--- config.mk ---
export PLATFORM = ihp-sg13g2
export DESIGN_NAME = game_scoreboard
export DESIGN_NICKNAME = d
export VERILOG_FILES = /design/src/rtl/game_scoreboard.sv
export SDC_FILE = /design/constraint.sdc
export NUM_CORES = 1
export LEC_CHECK = 0
export ABC_AREA = 1
export BUFFER_PORTS_ARGS = -buffer_cell sg13g2_buf_2
export CORE_MARGIN = 24
export CORE_UTILIZATION = 35
export DETAILED_ROUTE_END_ITERATION = 7
export RECOVER_POWER = 25
export SYNTH_ARGS = -nofsm -noshare
export SYNTH_HDL_FRONTEND = slang
export SYNTH_SLANG_ARGS = --single-unit
--- constraint.sdc ---
create_clock -name clk -period 1.2 [get_ports clk]
set_input_delay 0.06 -clock clk [delete_from_list [all_inputs] [get_ports clk]]
set_output_delay 0.06 -clock clk [all_outputs]
set_load 0.05 [all_outputs]
--- src/rtl/game_scoreboard.sv ---
// ---------------------------------------------------------------------------
// game_scoreboard
//
// Match-level scoreboard that sits behind the round engine. Each rising
// edge of winner_clk is one round. The block counts rounds and round wins
// per player, and declares a champion when a player reaches WIN_ROUNDS
// wins or when MAX_ROUNDS rounds have been played.
//
// Optional build macro:
//   SCOREBOARD_SYNC_EN - winner_clk passes through a 2-flop synchronizer
//                        and Result through two matching delay flops
//                        before edge detection. Round latency grows by 2.
//
// Ports:
//   clk         in   1      system clock, rising edge
//   Reset       in   1      asynchronous active-low reset
//   winner_clk  in   1      round-done strobe; each 0->1 is one round
//   Result      in   2      00 none, 01 player 1, 10 player 2, 11 draw
//   Start       in   1      start a match from IDLE
//   Clear       in   1      return to IDLE from any state, zero outputs
//   Score1      out  CNT_W  round wins, player 1
//   Score2      out  CNT_W  round wins, player 2
//   Round_cnt   out  CNT_W  rounds played in the current match
//   Match_over  out  1      high while in DONE
//   Champion    out  2      00 none, 01 player 1, 10 player 2, 11 tie
//   Champ_pulse out  1      one-cycle pulse on entry to DONE
// ---------------------------------------------------------------------------
module game_scoreboard #(
  parameter int WIN_ROUNDS = 3,
  parameter int MAX_ROUNDS = 5,
  parameter int CNT_W      = 4
) (
  input  logic             clk,
  input  logic             Reset,
  input  logic             winner_clk,
  input  logic [1:0]       Result,
  input  logic             Start,
  input  logic             Clear,
  output logic [CNT_W-1:0] Score1,
  output logic [CNT_W-1:0] Score2,
  output logic [CNT_W-1:0] Round_cnt,
  output logic             Match_over,
  output logic [1:0]       Champion,
  output logic             Champ_pulse
);

  typedef enum logic [1:0] {
    S_IDLE = 2'd0,
    S_PLAY = 2'd1,
    S_DONE = 2'd2
  } state_t;

  state_t           r_state;
  state_t           w_state_next;

  logic [CNT_W-1:0] r_score1;
  logic [CNT_W-1:0] r_score2;
  logic [CNT_W-1:0] r_round;
  logic [1:0]       r_champion;
  logic             r_champ_pulse;

  logic             w_strobe;
  logic [1:0]       w_result;
  logic             w_q;
  logic             w_round_ev;
  logic [CNT_W-1:0] w_score1_upd;
  logic [CNT_W-1:0] w_score2_upd;
  logic [CNT_W-1:0] w_round_upd;
  logic             w_terminal;
  logic [1:0]       w_champ_calc;

  // -------------------------------------------------------------------------
  // Strobe input path
  // -------------------------------------------------------------------------
`ifdef SCOREBOARD_SYNC_EN
  logic       r_sync1;
  logic       r_sync2;
  logic [1:0] r_res_d1;
  logic [1:0] r_res_d2;

  // Result is delayed by the same two stages so it stays aligned with the
  // synchronized strobe edge.
  always_ff @(posedge clk or negedge Reset) begin
    if (!Reset) begin
      r_sync1  <= 1'b0;
      r_sync2  <= 1'b0;
      r_res_d1 <= 2'b00;
      r_res_d2 <= 2'b00;
    end else begin
      r_sync1  <= winner_clk;
      r_sync2  <= r_sync1;
      r_res_d1 <= Result;
      r_res_d2 <= r_res_d1;
    end
  end

  assign w_strobe = r_sync2;
  assign w_result = r_res_d2;
`else
  assign w_strobe = winner_clk;
  assign w_result = Result;
`endif

  // Previous-strobe flop. Updates in every state so a strobe that is held
  // high (or that rises while IDLE/DONE) never produces a second event.
  always_ff @(posedge clk or negedge Reset) begin
    if (!Reset) begin
      w_q <= 1'b0;
    end else begin
      w_q <= w_strobe;
    end
  end

  assign w_round_ev = w_strobe & ~w_q;

  // Candidate counter values for this round; termination and champion are
  // judged on these so the deciding round is included.
  assign w_score1_upd = (w_result == 2'b01) ? r_score1 + CNT_W'(1) : r_score1;
  assign w_score2_upd = (w_result == 2'b10) ? r_score2 + CNT_W'(1) : r_score2;
  assign w_round_upd  = r_round + CNT_W'(1);

  assign w_terminal = (w_score1_upd == CNT_W'(WIN_ROUNDS)) ||
                      (w_score2_upd == CNT_W'(WIN_ROUNDS)) ||
                      (w_round_upd  == CNT_W'(MAX_ROUNDS));

  assign w_champ_calc = (w_score1_upd > w_score2_upd) ? 2'b01 :
                        (w_score2_upd > w_score1_upd) ? 2'b10 : 2'b11;

  // -------------------------------------------------------------------------
  // FSM: state register
  // -------------------------------------------------------------------------
  always_ff @(posedge clk or negedge Reset) begin
    if (!Reset) begin
      r_state <= S_IDLE;
    end else begin
      r_state <= w_state_next;
    end
  end

  // -------------------------------------------------------------------------
  // FSM: next state (Clear outranks Start)
  // -------------------------------------------------------------------------
  always_comb begin
    w_state_next = r_state;
    if (Clear) begin
      w_state_next = S_IDLE;
    end else begin
      case (r_state)
        S_IDLE:  if (Start) w_state_next = S_PLAY;
        S_PLAY:  if (w_round_ev && w_terminal) w_state_next = S_DONE;
        S_DONE:  w_state_next = S_DONE;
        default: w_state_next = S_IDLE;
      endcase
    end
  end

  // -------------------------------------------------------------------------
  // FSM: outputs
  // -------------------------------------------------------------------------
  always_comb begin
    Match_over  = (r_state == S_DONE);
    Score1      = r_score1;
    Score2      = r_score2;
    Round_cnt   = r_round;
    Champion    = r_champion;
    Champ_pulse = r_champ_pulse;
  end

  // -------------------------------------------------------------------------
  // Counters and champion
  // -------------------------------------------------------------------------
  always_ff @(posedge clk or negedge Reset) begin
    if (!Reset) begin
      r_score1      <= '0;
      r_score2      <= '0;
      r_round       <= '0;
      r_champion    <= 2'b00;
      r_champ_pulse <= 1'b0;
    end else begin
      r_champ_pulse <= 1'b0;
      if (Clear) begin
        r_score1   <= '0;
        r_score2   <= '0;
        r_round    <= '0;
        r_champion <= 2'b00;
      end else begin
        case (r_state)
          S_IDLE: begin
            // A round edge coincident with Start is deliberately dropped.
            if (Start) begin
              r_score1   <= '0;
              r_score2   <= '0;
              r_round    <= '0;
              r_champion <= 2'b00;
            end
          end
          S_PLAY: begin
            if (w_round_ev) begin
              r_score1 <= w_score1_upd;
              r_score2 <= w_score2_upd;
              r_round  <= w_round_upd;
              if (w_terminal) begin
                r_champion    <= w_champ_calc;
                r_champ_pulse <= 1'b1;
              end
            end
          end
          default: ;
        endcase
      end
    end
  end

endmodule

# After elaboration in Yosys (flattened, before gate mapping)
# Index checks and enable logic that the tools add are counted.
# Widths: inputs -> output; s select.
[totals] in_bits=7 output_inout_bits=16 reg_bits=18
[op_classes] eq_ne=11 n_mux=27 add_sub_neg=3 order_cmp=2 n_bitwise=2 n_reduce_logical=8
[op_table] cell="$mux 4" n=9
[op_table] cell="$pmux 4 s2" n=3
[op_table] cell="$mux 2" n=8
[op_table] cell="$add 4x1->4 const B" n=3
[op_table] cell="$ne 3x3->1 const B" n=4
[op_table] cell="$eq 4x2->1 const B" n=2
[op_table] cell="$gt 4x4->1" n=2
[op_table] cell="$pmux 2 s3" n=1
[op_table] cell="$mux 1" n=5
[op_table] cell="$eq 2x1->1 const B" n=2
[op_table] cell="$eq 2x2->1 const B" n=2
[op_table] cell="$eq 4x3->1 const B" n=1
[op_table] cell="$pmux 2 s2" n=1
[op_table] cell="$reduce_and 4->1" n=1
[op_table] cell="$reduce_and 3->1" n=1
[op_table] cell="$reduce_bool 3->1" n=1
[op_table] cell="$logic_not 2->1" n=1
[op_table] cell="$logic_or 1x1->1" n=2
[op_table] cell="$reduce_and 2->1" n=1
[op_table] cell="$and 1x1->1" n=1
[op_table] cell="$logic_and 1x1->1" n=1
[op_table] cell="$not 1->1" n=1

# Longest topological paths before layout
# Gate-level depths: netlist of run 1.
[depth] word_depth=9 depth_mapped=13 depth_no_buf=13

# Worst setup path before layout of run 1
# OpenSTA, ideal clock, no wires.
[synth_path] path_type="register -> register" startpoint="reg r_score1[0], in the netlist Score1[0]" endpoint="reg r_champion[0], in the netlist Champion[0]" slack_ns=0.028 setup_ns=0.120 synth_period_minus_slack_ns=1.172 stages_incl_launch_ff=12 t_arrival_ns=1.052 n_path_buf=0 path_cell_list="dfrbpq_1 nand3_1 nor2_2 nand3_1 nand2_2 nand2_1 nand2_2 nand2_1 nand2_2 nand2_1 nand2_1 nand2_1"
[synth_via] elab_chain_cells=9
[synth_rtl] item="from (decl)" line_no="56" text="logic [CNT_W-1:0] r_score1;"
[synth_rtl] item="from (signal assigned)" line_no="199" text="r_score1 <= w_score1_upd;"
[synth_rtl] item="$add 4x1->4" line_no="118" text="assign w_score1_upd = (w_result == 2'b01) ? r_score1 + CNT_W'(1) : r_score1;"
[synth_rtl] item="$mux 4 *" line_no="118"
[synth_rtl] item="$gt 4x4->1" line_no="127" text="(w_score2_upd > w_score1_upd) ? 2'b10 : 2'b11;"
[synth_rtl] item="$mux 1" line_no="127"
[synth_rtl] item="$mux 2" line_no="126" text="assign w_champ_calc = (w_score1_upd > w_score2_upd) ? 2'b01 :"
[synth_rtl] item="$mux 2" line_no="202" text="if (w_terminal) begin"
[synth_rtl] item="$mux 2" line_no="198" text="if (w_round_ev) begin"
[synth_rtl] item="$pmux 2 s2" line_no="187" text="case (r_state)"
[synth_rtl] item="$mux 2" line_no="181" text="if (Clear) begin"
[synth_rtl] item="to (signal assigned)" line_no="203" text="r_champion <= w_champ_calc;"
[synth_rtl] item="to (decl)" line_no="59" text="logic [1:0] r_champion;"
# Every way passes the cells marked *; elsewhere a longest branch is shown, timed or not. The select of a mux whose other input is x is not followed.
# A chain may end at the register's enable or synchronous reset.

# Worst setup path in the final report of run 1
# Same ends and word-level chain as after synthesis.

==> results of run 1 <==
## worst max-delay path, stage by stage, from the launching register on
cell	delay (ns)
dfrbpq_2	0.21
nand3_1	0.11
buf_1	0.09
nand2_1	0.03
nand2_1	0.09
nand2_1	0.07
nand2_1	0.05
nor3_1	0.09
nand3_1	0.10
nand2_1	0.04
nand2_1	0.05
nand2_1	0.03
## layer usage
layer	share of wire (%)	up-vias
Metal1	-	554
Metal3	47	25
Metal5	0	-
Metal2	50	433
Metal4	2.7	0
## registers in the layout (all words and copies together), names as in the netlist
signal,count
Score2,4
Champion,2
Round_cnt,4
w_q,1
Score1,4
r_state,2
Champ_pulse,1
## power breakdown
group	total, mW	internal [mW]	switching (mW)
sequential	0.929	0.897	0.0321
clock	0.300	0.158	0.142
combinational	0.460	0.153	0.307
total	1.69	1.21	0.481
## layout by cell type (no fill, tap or decap)
cell type       n
nor2b_2         1
nand2_1        30
inv_1          22
dfrbpq_1       15
nor3_1          2
nand3b_1        1
buf_2          21
buf_1          15
inv_4           2
dlygate4sd3_1   1
xnor2_1         2
inv_2           5
nand4_1         4
nor2_1          8
nand3_1        10
nor2b_1         2
a22oi_1         1
nor2_2          7
and2_1          1
nand2b_1        2
dfrbpq_2        3
o21ai_1        11
buf_4           5
nor3_2          1
xor2_1          2
a21oi_1         5
nand2_2         8
## how the worst min path moves through the flow
stage	from	to	slack, ns	cells after the start
final	Start	r_state[0]$_DFFE_PN0P_	0.07	3
after global routing	Start	r_state[0]$_DFFE_PN0P_	0.06	3
after CTS	Reset	r_state[0]$_DFFE_PN0P_	0.05	1
after detailed placement	winner_clk	w_q$_DFF_PN0_	0.17	1
after global placement	winner_clk	w_q$_DFF_PN0_	0.17	1
after floorplan	winner_clk	w_q$_DFF_PN0_	0.09	0
## layout make-up
class	count	share of cell area [%]
clock inverters	2	0.4640
flip-flops and latches	18	37.82
clock buffers	5	3.094
inverters	27	7.115
repair buffers	37	13.46
multi-input cells	98	38.05
## metrics by stage
| stage | worst slack [ns] | cell area [um^2] |
|---|---|---|
| finish | 0.1024 | 2346 |
| detailed placement | 0.06871 | 2166 |
| global route | -0.006121 | 2346 |
| global placement | 0.1041 | 2166 |
| CTS | 0.03069 | 2266 |
| floorplan | 0.02819 | 1938 |
## logic make-up (layout without fill, tap and decap cells)
kind of cell              Yosys count  after routing  synth area share [%]
AOI/OAI and AO/OA                  17             17                 8.051
DFF                                18             18                 45.51
buffers and inverters              27             71                 8.614
and+or+nand+nor                    77             77                 34.83
xor gates and xnor gates            4              4                 2.996
## what timing repair did
| item | CTS | global route |
|---|---|---|
| endpoints found under the hold margin | 1 | 0 |
| setup buffers | 0 | 10 |
| endpoints found under the setup margin | 0 | 9 |
| hold buffers | 1 | 0 |
| resized for setup | 0 | 4 |
==> metrics.cfg, run 1 <==
[route]
routed_wl_um = 3865
wire_per_inst_um = 20.67
drc = 0
wl_metal2_um = 1937
viasPerCell = 5.412
wl_metal3_um = 1821
ant_nets = 0
route.vias.total = 1012
dr.pass1.iters = 4
drt_iter0_drc = 78
wl_metal4_um = 105

[floorplanning]
pin_count = 23
die_h_um = 122.4
num_rows = 19
start_util_pct = 36.26
coreArea_um2 = 5343
dieArea_um2 = 14980
fp.dieW_um = 122.4
taps = 0

[place]
io_buffers = 22
routabilityCongestion = 0.4709
dp.cells = 169
hpwl_um = 3091

[yosys]
syn_area_per_cell_um2 = 13.55
synth_area_leaders = dfrbpq_1, nand2_1, inv_1, o21ai_1, nand3_1
ys_types = 22
synth_most_common_cell = nand2_1
yosysWarnings = 1
yosysSeqAreaShare_pct = 45.51
synthesis.nets = 150
yosys_register_bits = 18
synth_ff_type = dfrbpq_1
yosys.area.top_type = dfrbpq_1
synth.top_cell.area_share_pct = 45.51
netlist_instances = 143
synth_area_um2 = 1938
yosys-top-cells-count = nand2_1, inv_1, dfrbpq_1

[global_routing]
grt_pass1_vias = 1023
grt_start_max_net_pins = 9
metal4_usage_pct = 0
antenna_found_initial = 0
use_metal3_pct = 6.545
busiest_layer = Metal2
grt_overflow = 0
grt_use_metal2_pct = 8.514
grt.total_usage_pct = 3.715
grt_pass1_wl_um = 6235

[power]
irDropWorstVdd_v = 0.007709
p_leak_nw = 196.3
total_power_mw = 1.690
p_per_area_nw_per_um2 = 720.4

[critical_path]
crit_path_start_kind = flop
crit_path_end = Champion[0]$_DFFE_PN0P_
worst_ep_arrival_time_ns = 1.17
cp_max_fo = 5
cp-end-kind = flop
reg2reg_depth = 11
crit_required_ns = 1.27
r2r_end = Champion[0]$_DFFE_PN0P_
r2r_start = Score1[0]$_DFFE_PN0P_
path_class = reg -> reg
startpoint = Score1[0]$_DFFE_PN0P_
r2r_setup_slack_ns = 0.10

[final_layout]
finalNonFillerCells = 187
fin_nets = 194
fillers = 339
antenna_cells = 0
utilization_pct = 43.90
multi_input_area_um2 = 892.7
drive_gt1_share_pct = 28.34
ff_latch_area_um2 = 887.2
syn_to_final_growth_pct = 21.07

[clocking]
cts_inserted_buffers = 5
cts_sinks = 18
insertion_delay_ns = 0.19
ctsLongestPathBuffers = 2
cts_tree = built
clock-root-buffer = buf_4
path_clk_slew_ns = 0.04
cts_htree_levels = 2

[sta]
timing.setup.tns_ns = 0
max_freq_mhz = 911.0
setup_viol = 0
finalClockSkew_ns = 0.003025
whs_ns = 0.06695
finalCritPeriodShare_pct = 91.47
fin_crit_ns = 1.098
final_max_slew_viol_count = 0
relSlewSlack_pct = 90.20
worst-slew-pin-transition_ns = 0.2458
drv_fanout = 0
hold_viol = 0

[worst_hold_path]
hold_class = in -> reg

[run_status]
status = finished, final reports clean

[job]
maxCapViolations = 0

(Power assumes the default switching activity.)
==> run 2: changes to the inputs <==
--- a/config.mk
+++ b/config.mk
@@ -10,6 +10,7 @@
 export CORE_MARGIN = 24
 export CORE_UTILIZATION = 35
 export DETAILED_ROUTE_END_ITERATION = 7
+export MAX_ROUTING_LAYER = Metal4
 export RECOVER_POWER = 25
 export SYNTH_ARGS = -nofsm -noshare
 export SYNTH_HDL_FRONTEND = slang
==> metrics.cfg, run 2 (synthesized netlist as in run 1, its figures left out) <==
[run_status]
status = finished, final reports clean

[clocking]
insertion_delay_ns = 0.19  ; about the same
ctsLongestPathBuffers = 2  ; unchanged
path_clk_slew_ns = 0.04  ; about the same
cts_inserted_buffers = 5  ; unchanged
clock-root-buffer = buf_4
cts_htree_levels = 2  ; unchanged
cts_tree = built
cts_sinks = 18  ; unchanged

[route]
routed_wl_um = 3871  ; +0.16%
viasPerCell = 5.409  ; about the same
wl_metal3_um = 1846  ; +1.4%
drc = 0  ; unchanged
wire_per_inst_um = 20.81  ; +0.69%
ant_nets = 0  ; unchanged
wl_metal2_um = 1934  ; -0.15%
drt_iter0_drc = 100  ; +28%
route.vias.total = 1006  ; -0.59%
dr.pass1.iters = 4  ; unchanged
wl_metal4_um = 90  ; -14%

[final_layout]
fin_area_um2 = 2355  ; +0.39%
fin_nets = 193  ; -0.52%
final_common_cell = nand2_1
drive_gt1_share_pct = 29.03  ; +0.69 points
final_cell_mix = nand2_1, inv_1, buf_2
utilization_pct = 44.07  ; +0.17 points
syn_to_final_growth_pct = 21.54
antenna_cells = 0  ; unchanged

[critical_path]
cp_max_fo = 5  ; unchanged
crit_required_ns = 1.27  ; about the same
path_class = reg -> reg
crit_chain = nand3_1, buf_1, nand2_1, nand2_1, nand2_1, nand2_1, nor3_1, nand3_1, nand2_1, nand2_1, nand2_1
crit_path_start_kind = flop
reg2reg_depth = 11  ; unchanged
crit_top_cell = nand2_1
cpMaxStageDelayCell = dfrbpq_2
worst_ep_arrival_time_ns = 1.17  ; about the same
cpPeakStageDelay_ns = 0.21  ; about the same
cp-end-kind = flop

[floorplanning]
pin_count = 23  ; unchanged
taps = 0  ; unchanged
start_util_pct = 36.26  ; unchanged
fp.dieW_um = 122.4  ; unchanged
die_h_um = 122.4  ; unchanged
dieArea_um2 = 14980  ; unchanged
num_rows = 19  ; unchanged
coreArea_um2 = 5343  ; unchanged

[sta]
hold_viol = 0  ; unchanged
max_freq_mhz = 908.7  ; -0.26%
setup_ws_ns = 0.09947  ; -0.002884 ns
finalCritPeriodShare_pct = 91.71  ; +0.24 points
fin_crit_ns = 1.101  ; +0.002884 ns
worst-slew-pin-transition_ns = 0.2380  ; -0.007794 ns
drv_fanout = 0  ; unchanged
finalClockSkew_ns = 0.003208  ; +0.0001835 ns
relSlewSlack_pct = 90.51  ; +0.31 points
final_max_slew_viol_count = 0  ; unchanged
setup_viol = 0  ; unchanged

[place]
place_ws_ns = 0.06871  ; unchanged
hpwl_um = 3091  ; unchanged
routabilityCongestion = 0.5774  ; +23%
dpl-instance-area_um2 = 2166  ; unchanged
io_buffers = 22  ; unchanged

[global_routing]
grt_pass1_vias = 1039  ; +1.6%
grt.total_usage_pct = 5.179  ; +1.5 points
grt_overflow = 0  ; unchanged
grt_start_max_net_pins = 9  ; unchanged
grt_pass1_wl_um = 6264  ; +0.47%
antenna_found_initial = 0  ; unchanged

[power]
p_leak_nw = 196.4  ; about the same
irDropWorstVdd_v = 0.007863  ; +2.0%
p_per_area_nw_per_um2 = 725.6  ; +0.72%

[job]
maxCapViolations = 0  ; unchanged

[worst_hold_path]
hold_path_depth = 3  ; unchanged
hold_class = in -> reg

==> run 2: changes by cell type in the layout (fill, tap and decap cells not counted) <==
cell	previous run	this run
buf_1	15	13
buf_8	0	1
==> run 2: final timing paths <==
path                                              start  slack (ns)                 endpoint
worst max-delay path              Score1[0]$_DFFE_PN0P_         0.1  Champion[0]$_DFFE_PN0P_
worst min-delay path                              Start        0.07   r_state[0]$_DFFE_PN0P_
worst max register to register    Score1[0]$_DFFE_PN0P_         0.1  Champion[0]$_DFFE_PN0P_
worst min register to register  Champion[0]$_DFFE_PN0P_        0.31  Champion[0]$_DFFE_PN0P_
max in group asynchronous                         Reset        0.80    Score1[1]$_DFFE_PN0P_
min in group asynchronous                         Reset        0.09   r_state[0]$_DFFE_PN0P_
==> run 2: layer usage <==
layer | GRT usage, % | share of wire, % | vias up
Metal5 | - | 0 | -
Metal4 | 0 | 2.3 | 0
Metal3 | 6.545 | 48 | 17
Metal2 | 8.575 | 50 | 438
Metal1 | - | - | 551
==> run 2: area by class of cell <==
| type | instances | area (um^2) |
|---|---|---|
| clock buffer | 5 | 72.58 |
| sequential | 18 | 887.2 |
| multi-input combinational | 98 | 892.7 |
| fill | 336 | 2988 |
| timing repair buffer | 36 | 324.8 |
| clock inverter | 2 | 10.89 |
| inverter | 27 | 166.9 |
==> run 2: metrics by stage <==
step	instances	hold slack, ns	total power [mW]	TNS (ns)
2_1_floorplan	143	0.09223	1.237	0
3_3_place_gp	169	0.1685	1.358	0
3_5_place_dp	169	0.1690	1.367	0
4_1_cts	177	0.05289	1.670	0
5_1_grt	186	0.06024	1.809	-0.006134
6_report	186	0.06704	1.709	0
==> run 2: critical path: cells and delay by family (launching register included) <==
family / cells / cell delay, ns
buffers and inverters: 1 / 0.09
and+or+nand+nor: 10 / 0.67
DFF: 1 / 0.21
==> run 2: repair_timing <==
action | CTS | global route
setup buffers | 0 | 9
gates resized for setup | 0 | 4
hold buffers | 1 | 0
setup endpoints to repair | 0 | 9
endpoints found under the hold margin | 1 | 0
==> run 2: report_power, final <==
group,switching [mW],internal [mW],total [mW]
Clock,0.141,0.158,0.299
Sequential,0.0324,0.897,0.930
Combinational,0.309,0.171,0.480
Total,0.482,1.23,1.71
